<file path="src/rtl/div_unit.sv">
`default_nettype none
// ============================================================================
//  Module      : div_unit
//  Description : Iterative signed/unsigned divider, one non-restoring step per
//                cycle; returns {remainder, quotient} with a divide-by-zero flag.
//  Revision    : 1.0 - initial release
// ============================================================================
module div_unit #(
    parameter int WIDTH = 32
) (
    input  logic               clock,
    input  logic               reset,
    input  logic               start,
    input  logic               is_signed,
    input  logic [WIDTH-1:0]   dividend,
    input  logic [WIDTH-1:0]   divisor,
    output logic [2*WIDTH-1:0] z,
    output logic               busy,
    output logic               ready,
    output logic               div_zero
);

    localparam int                 c_CNT_W    = $clog2(WIDTH);
    localparam logic [c_CNT_W-1:0] c_CNT_LAST = c_CNT_W'(WIDTH - 1);
    localparam logic [c_CNT_W-1:0] c_CNT_ONE  = c_CNT_W'(1);

    typedef enum logic [1:0] {
        ST_IDLE = 2'd0,
        ST_ITER = 2'd1,
        ST_FIX  = 2'd2
    } state_t;

    state_t               r_state;
    state_t               w_state_next;

    logic [c_CNT_W-1:0]   r_count;
    logic [WIDTH:0]       r_rem;
    logic [WIDTH-1:0]     r_quo;
    logic [WIDTH-1:0]     r_dvs;
    logic                 r_signed;
    logic                 r_dvd_neg;
    logic                 r_dvs_neg;
    logic                 r_dz;
    logic [2*WIDTH-1:0]   r_z;
    logic                 r_busy;
    logic                 r_ready;
    logic                 r_div_zero;

    logic                 w_capture;
    logic                 w_step;
    logic                 w_finish;
    logic                 w_last;

    logic                 w_dvd_neg_in;
    logic                 w_dvs_neg_in;
    logic [WIDTH-1:0]     w_dvd_mag;
    logic [WIDTH-1:0]     w_dvs_mag;

    logic [WIDTH:0]       w_shift;
    logic [WIDTH:0]       w_rem_step;
    logic [WIDTH-1:0]     w_quo_step;

    logic [WIDTH-1:0]     w_rem_mag;
    logic [WIDTH-1:0]     w_rem_res;
    logic [WIDTH-1:0]     w_quo_res;

    // ------------------------------------------------------------------
    // Control FSM
    // ------------------------------------------------------------------
    always_ff @(posedge clock or negedge reset) begin
        if (!reset) begin
            r_state <= ST_IDLE;
        end else begin
            r_state <= w_state_next;
        end
    end

    assign w_last = (r_count == c_CNT_LAST);

    always_comb begin
        w_state_next = r_state;
        w_capture    = 1'b0;
        w_step       = 1'b0;
        w_finish     = 1'b0;
        case (r_state)
            ST_IDLE: begin
                if (start) begin
                    w_capture    = 1'b1;
                    w_state_next = ST_ITER;
                end
            end
            ST_ITER: begin
                w_step = 1'b1;
                if (w_last) begin
                    w_state_next = ST_FIX;
                end
            end
            ST_FIX: begin
                w_finish     = 1'b1;
                w_state_next = ST_IDLE;
            end
            default: begin
                w_state_next = ST_IDLE;
            end
        endcase
    end

    // ------------------------------------------------------------------
    // Operand conditioning: magnitudes only in signed mode
    // ------------------------------------------------------------------
    assign w_dvd_neg_in = is_signed & dividend[WIDTH-1];
    assign w_dvs_neg_in = is_signed & divisor[WIDTH-1];
    assign w_dvd_mag    = w_dvd_neg_in ? -dividend : dividend;
    assign w_dvs_mag    = w_dvs_neg_in ? -divisor  : divisor;

    // A negative partial remainder adds the divisor back in the next step
    // instead of restoring, so each step costs a single add/subtract.
    assign w_shift    = {r_rem[WIDTH-1:0], r_quo[WIDTH-1]};
    assign w_rem_step = r_rem[WIDTH] ? (w_shift + {1'b0, r_dvs})
                                     : (w_shift - {1'b0, r_dvs});
    assign w_quo_step = {r_quo[WIDTH-2:0], ~w_rem_step[WIDTH]};

    // Final correction; the corrected remainder always lies in [0, divisor).
    assign w_rem_mag = r_rem[WIDTH] ? (r_rem[WIDTH-1:0] + r_dvs) : r_rem[WIDTH-1:0];
    assign w_rem_res = (r_signed & r_dvd_neg) ? -w_rem_mag : w_rem_mag;
    assign w_quo_res = r_dz                                ? '1
                     : (r_signed & (r_dvd_neg ^ r_dvs_neg)) ? -r_quo
                     :                                        r_quo;

    // ------------------------------------------------------------------
    // Datapath and output registers
    // ------------------------------------------------------------------
    always_ff @(posedge clock or negedge reset) begin
        if (!reset) begin
            r_count    <= '0;
            r_rem      <= '0;
            r_quo      <= '0;
            r_dvs      <= '0;
            r_signed   <= 1'b0;
            r_dvd_neg  <= 1'b0;
            r_dvs_neg  <= 1'b0;
            r_dz       <= 1'b0;
            r_z        <= '0;
            r_busy     <= 1'b0;
            r_ready    <= 1'b0;
            r_div_zero <= 1'b0;
        end else begin
            if (w_capture) begin
                r_signed   <= is_signed;
                r_dvd_neg  <= dividend[WIDTH-1];
                r_dvs_neg  <= divisor[WIDTH-1];
                r_dz       <= (divisor == '0);
                r_quo      <= w_dvd_mag;
                r_dvs      <= w_dvs_mag;
                r_rem      <= '0;
                r_count    <= '0;
                r_busy     <= 1'b1;
                r_ready    <= 1'b0;
                r_div_zero <= 1'b0;
            end
            if (w_step) begin
                r_rem   <= w_rem_step;
                r_quo   <= w_quo_step;
                r_count <= w_last ? '0 : (r_count + c_CNT_ONE);
            end
            if (w_finish) begin
                r_z        <= {w_rem_res, w_quo_res};
                r_busy     <= 1'b0;
                r_ready    <= 1'b1;
                r_div_zero <= r_dz;
            end
        end
    end

    assign z        = r_z;
    assign busy     = r_busy;
    assign ready    = r_ready;
    assign div_zero = r_div_zero;

endmodule
`default_nettype wire

</file>
<file path="config.mk">
export PLATFORM = asap7
export DESIGN_NAME = div_unit
export DESIGN_NICKNAME = d
export VERILOG_FILES = /design/src/rtl/div_unit.sv
export SDC_FILE = /design/constraint.sdc
export NUM_CORES = 1
export LEC_CHECK = 0
export BUFFER_PORTS_ARGS = -buffer_cell BUFx2_ASAP7_75t_R
export CAP_MARGIN = 20
export CORE_AREA = 1 1 28.5 28.7
export CORNER = WC
export DETAILED_ROUTE_END_ITERATION = 8
export DIE_AREA = 0 0 29.5 29.7
export PLACE_DENSITY = 0.51
export SYNTH_ARGS = -nofsm -noshare
export SYNTH_HDL_FRONTEND = slang
export SYNTH_SLANG_ARGS = --single-unit
</file>
<file path="constraint.sdc">
# times in ps, capacitances in fF
create_clock -name clock -period 1707 [get_ports clock]
set_input_delay 341.4 -clock clock [delete_from_list [all_inputs] [get_ports clock]]
set_output_delay 341.4 -clock clock [all_outputs]
set_load 2 [all_outputs]
</file>
==> flow_summary.json, run 1 <==
{
  "cp_common_cell": "OR3x1",
  "layout.nets": 2220,
  "whs_path_depth": 1,
  "synth_top_flop_cell": "DFFASRHQNx1",
  "synthesis.area_per_instance_um2": 0.1301,
  "fillerInstances": 3741,
  "initial_core_util_pct": 33.65,
  "ys_async_sr_fraction_pct": 100.0,
  "grt-ovfl-total": 0,
  "remaining_drc_errors": 0,
  "yosys_register_bits": 175,
  "critPathLaunchType": "input port",
  "timing.hold.worst.class": "flop to flop",
  "setup.reg_to_reg.worst_slack_ps": 668,
  "final_antenna_net_count": 0,
  "final_layout_size_suffix_gt1_share_pct": 42.76,
  "detailedRoute.firstIterationViolations": 350,
  "crit_end_category": "flop",
  "post_cts_resize_count": 0,
  "layout.cells.most_common": "XNOR2x2",
  "max_clock_freq_mhz": 832.3,
  "gp_routability_congestion": 0.5923,
  "synth.yosys.seq_area_share_pct": 26.10,
  "core-area_um2": 755.5,
  "seqCellArea_um2": 66.34,
  "cts_max_level": 4,
  "simple_gate_share_of_the_synthesized_area_pct": 21.38,
  "run_status": "completed",
  "wl_per_cell_um": 2.720,
  "clock_pin_transition_on_the_worst_setup_and_hold_timing_paths_ps": 22,
  "drt_wl_total_um": 6580,
  "hpwl_um": 5049,
  "grt_pass1_vias": 17020,
  "hold_viol_final": 0,
  "fin_setup_tns_ps": 0,
  "min_period_ps": 1201,
  "timing.clock.skew_ps": 21.98,
  "signal_arrival_time_at_the_worst_endpoint_ps": 1268,
  "worstSkewPairLatency_ps": 127,
  "cpMaxStageDelayCell": "OR5x2",
  "synth.distinct_cells": 42,
  "holdPathEnd": "z[24]",
  "vias": 19140,
  "area_fraction_in_compound_gates_after_synthesis_pct": 26.27,
  "timing.max_cap.violations": 0,
  "syn_to_final_growth_pct": 9.390,
  "placementRows": 102,
  "global_route_wire_length_before_repair_um": 9781,
  "relSlewSlack_pct": 22.33,
  "timing.critical_path.max_delay_family": "simple AND/OR/NAND/NOR gates",
  "r2r_start": "r_rem[32]",
  "worstRegToRegCells": 15,
  "synth.cell_area_um2": 254.2,
  "syn-instance-count": 1954,
  "buffer_ports.inserted": 134,
  "post_drt_via_cell_ratio": 7.913,
  "postCtsSetupRepairBufs": 0,
  "worstSetupPathType": "input port to flop",
  "boundaryPins": 135,
  "worstPathBufferInverterCount": 1,
  "final-max-slew-violation-count": 0,
  "clk_root_buffer_cell": "BUFx8",
  "synthesized_area_fraction_occupied_by_xor_and_xnor_cells_pct": 16.92,
  "area_used_by_multi_input_combinational_logic_um2": 169.0,
  "fp.dieW_um": 29.50,
  "fraction_of_the_cycle_the_final_worst_path_needs_pct": 70.38,
  "detail_route.first_pass.iterations": 6,
  "crit-reg2reg-capture": "z[59]",
  "cts_max_path_buffers": 2,
  "cts_num_sinks": 175,
  "number_of_cts_inserted_buffers": 17,
  "max_slew.worst_pin.slew_ps": 248.5,
  "post_synthesis_adder_cell_area_fraction_pct": 1.916,
  "rsz0062_at_grt": "no",
  "worstPathMaxFanout": 5,
  "critical_path_required_ps": 1773,
  "worst_path_largest_cell_delay_ps": 102,
  "die_height_um": 29.70,
  "layout.cells.most_common_list": "188 x XNOR2x2, 175 x DFFASRHQNx1, 175 x TIEHIx1, 169 x INVx1, 152 x BUFx2",
  "cell_chain_of_the_critical_path": "BUFx2, OR5x2, OR4x2, OR3x1, OR5x2, OR3x1, OR3x1, OR5x2, OR3x1, OR5x2, OR3x1, OR4x2, OAI21x1",
  "gr-usage-all-layers_pct": 8.942,
  "cts_tree": "built",
  "synth_comb_area_leader": "compound AO/OA/AOI/OAI gates",
  "die-area_um2": 876.2,
  "yosys_warnings": 1,
  "cts-hold-fix-buffers": 0,
  "antenna-diode-count": 0,
  "grt_max_degree": 75,
  "setup_viol_count_final": 0,
  "hp-start": "z[24]"
}
==> worst reg2reg max path, delay by kind of cell (launching register included) <==
family | cells | stage delay, ps
AND/OR/NAND/NOR | 7 | 434
flip-flops | 1 | 81
buffers and inverters | 2 | 215
AO/OA/AOI/OAI | 5 | 226
XOR/XNOR | 1 | 50
==> state kept, by name, summed over array words and instances (netlist names) <==
signal	count
r_dvs_neg	1
r_state	2
r_dvd_neg	1
z	64
div_zero	1
r_rem	33
busy	1
r_quo	32
r_signed	1
r_dz	1
r_dvs	32
r_count	5
ready	1
==> per-layer routing <==
metal | track usage, % | vias to the layer above | routed length [µm]
M2 | 22.02 | 11080 | 2788
M3 | 17.44 | 914 | 3130
M4 | 2.255 | 106 | 511
M7 | 0 | - | 0
M5 | 1.975 | 0 | 149
M1 | - | 7040 | -
M6 | 0 | 0 | 0
==> worst max path at each step <==
stage / start / to / slack [ps] / depth (start not counted)
after global placement: divisor[3] / r_dvs[30] / 396 / 14
after CTS: divisor[3] / r_dvs[30] / 512 / 14
after detailed placement: divisor[3] / r_dvs[30] / 390 / 14
after global routing: divisor[3] / r_dz / 492 / 13
final: divisor[3] / r_dz / 506 / 13
after floorplan: divisor[4] / r_dvs[30] / 470 / 13
==> synth_stat cells (68+ instances only) <==
library cell,count,area share (%)
AND3x1,68,2.3
AO21x1,119,4.1
DFFASRHQNx1,175,26
XNOR2x2,188,12
OR2x2,75,2.6
NAND2x1,110,3.8
XOR2x2,79,5.0
OR3x1,82,2.8
OA21x2,150,6.0
AND2x2,106,3.6
INVx1,170,2.9
BUFx2,156,4.5
==> kinds of logic (layout without fill, tap and decap cells) <==
family	Yosys count	after routing
AO/OA/AOI/OAI	560	560
XOR/XNOR	268	268
buffers and inverters	326	361
other	1	175
flip-flops	175	175
adder cells (fa/ha/maj)	36	36
AND/OR/NAND/NOR	588	588
==> metrics by stage <==
step	util (%)	std cells	instance area, µm²	setup slack, ps	hold slack [ps]
after CTS	36.81	2419	278.1	511.5	83.41
final	36.81	2419	278.1	505.6	83.30
after global placement	35.71	2387	269.8	396.4	82.89
after global routing	36.81	2419	278.1	491.8	85.88
after detailed placement	35.71	2387	269.8	390.4	83.52
after floorplan	-	2128	261.8	470.3	79.14
==> cell type report <==
| class | instances | area share, % |
|---|---|---|
| timing repair buffer | 159 | 4.274 |
| tap | 256 | 2.685 |
| multi-input combinational | 1452 | 60.78 |
| inverter | 170 | 2.685 |
| clock buffer | 19 | 1.998 |
| clock inverter | 13 | 0.9701 |
| tie | 175 | 2.753 |
| sequential | 175 | 23.86 |
Power of run 1 is left out: the tool's default activity adds up to more than one toggle a clock period on the data nets, which glitch-free logic cannot reach.
==> run 2, diff against run 1 <==
==> constraint.sdc (replaced) <==
# times in ps, capacitances in fF
create_clock -name clock -period 1130 [get_ports clock]
set_input_delay 226 -clock clock [delete_from_list [all_inputs] [get_ports clock]]
set_output_delay 226 -clock clock [all_outputs]
set_load 2 [all_outputs]
==> flow_summary.json, run 2 (same netlist as run 1, synthesis figures left out) <==
{
  "run_status": "completed",
  "antenna-diode-count": 0,
  "cts_max_level": 4,
  "final_layout_size_suffix_gt1_share_pct": 43.24,
  "detailedRoute.firstIterationViolations": 403,
  "global_route_wire_length_before_repair_um": 9818,
  "cp_common_cell": "OR3x1",
  "gp_routability_congestion": 0.5834,
  "critPathLaunchType": "input port",
  "cts_num_sinks": 175,
  "cts_max_path_buffers": 2,
  "critical_path_required_ps": 1201,
  "final-max-slew-violation-count": 0,
  "r2r_start": "r_rem[0]",
  "seqCellArea_um2": 66.34,
  "post_drt_via_cell_ratio": 7.875,
  "worstSetupPathType": "input port to flop",
  "grt_max_degree": 67,
  "crit_start": "divisor[4]",
  "timing.max_cap.violations": 0,
  "fillerInstances": 3774,
  "drt_wl_total_um": 6576,
  "largest_register_ffs": 64,
  "number_of_cts_inserted_buffers": 17,
  "min_period_ps": 1002,
  "placementRows": 102,
  "relSlewSlack_pct": 15.24,
  "remaining_drc_errors": 0,
  "layout.nets": 2238,
  "timing.clock.skew_ps": 14.87,
  "layout.cells.most_common": "XNOR2x2",
  "syn_to_final_growth_pct": 9.963,
  "cts_tree": "built",
  "gr-usage-all-layers_pct": 8.968,
  "timing.critical_path.max_delay_family": "simple AND/OR/NAND/NOR gates",
  "wl_per_cell_um": 2.698,
  "grt_pass1_vias": 17000,
  "timing.hold.worst.class": "flop to flop",
  "vias": 19190,
  "hpwl_um": 5070,
  "clock_pin_transition_on_the_worst_setup_and_hold_timing_paths_ps": 22,
  "max_slew.worst_pin.slew_ps": 271.2,
  "buffer_ports.inserted": 134,
  "boundaryPins": 135,
  "detail_route.first_pass.iterations": 4,
  "grt-ovfl-total": 0,
  "die-area_um2": 876.2,
  "die_height_um": 29.70,
  "cts-hold-fix-buffers": 0,
  "hold_viol_final": 0,
  "fin_setup_tns_ps": 0,
  "worstSkewPairLatency_ps": 126,
  "cell_chain_of_the_critical_path": "BUFx2, OR5x2, OR4x2, OR3x1, OR5x2, OR3x1, OR3x1, OR5x2, OR3x1, OR5x2, OR3x1, OR4x2, OAI21x1",
  "max_clock_freq_mhz": 997.6,
  "initial_core_util_pct": 33.65,
  "final_antenna_net_count": 0,
  "post_cts_resize_count": 0,
  "area_used_by_multi_input_combinational_logic_um2": 169.0,
  "worst_path_largest_cell_delay_ps": 95,
  "setup_viol_count_final": 0,
  "crit_end_category": "flop",
  "worstPathBufferInverterCount": 1,
  "worstPathMaxFanout": 4,
  "clk_root_buffer_cell": "BUFx8",
  "layout.cells.most_common_list": "188 x XNOR2x2, 175 x DFFASRHQNx1, 175 x TIEHIx1, 169 x INVx1, 169 x BUFx2",
  "postCtsSetupRepairBufs": 0,
  "hp-start": "z[13]",
  "signal_arrival_time_at_the_worst_endpoint_ps": 1073,
  "core-area_um2": 755.5,
  "fraction_of_the_cycle_the_final_worst_path_needs_pct": 88.71,
  "fp.dieW_um": 29.50,
  "rsz0062_at_grt": "no",
  "cpMaxStageDelayCell": "OR5x2"
}
-- run 2: final timing paths --
check                      slack [ps]  endpoint  cells after the start
min in group asynchronous         112     z[55]                      1
max reg2reg                       135     z[59]                     14
max                               128      r_dz                     13
max in group asynchronous         809     z[24]                      2
min                                83     z[13]                      1
min reg2reg                        83     z[13]                      1
-- run 2: cell type report --
cell class | count | area share [%]
Timing Repair Buffer | 177 | 4.742
Tap cell | 256 | 2.671
Clock buffer | 19 | 2.045
Multi-Input combinational cell | 1452 | 60.46
Clock inverter | 13 | 0.9389
Sequential cell | 175 | 23.73
Tie cell | 175 | 2.739
Inverter | 170 | 2.671
-- run 2: stage by stage --
stage | setup WS [ps] | cells | util [%] | hold WS (ps) | instance area, µm²
2_1_floorplan | 8.714 | 2128 | - | 79.14 | 261.8
3_3_place_gp | 19.17 | 2405 | 35.89 | 82.86 | 271.2
3_5_place_dp | 13.45 | 2405 | 35.89 | 83.75 | 271.2
4_1_cts | 132.5 | 2437 | 37.00 | 83.50 | 279.5
5_1_grt | 98.50 | 2437 | 37.00 | 85.28 | 279.5
6_report | 127.6 | 2437 | 37.00 | 83.29 | 279.5
-- run 2: per-layer routing --
metal	part of all wire, %	vias to the layer above	routed length, µm	track usage [%]
M7	0	-	0	0
M6	0	0	0	0
M5	2.3	0	153	2.020
M4	7.3	95	482	1.712
M3	47	944	3071	17.16
M2	44	11080	2869	22.97
M1	-	7076	-	-
Power of run 2 is left out for the same reason.
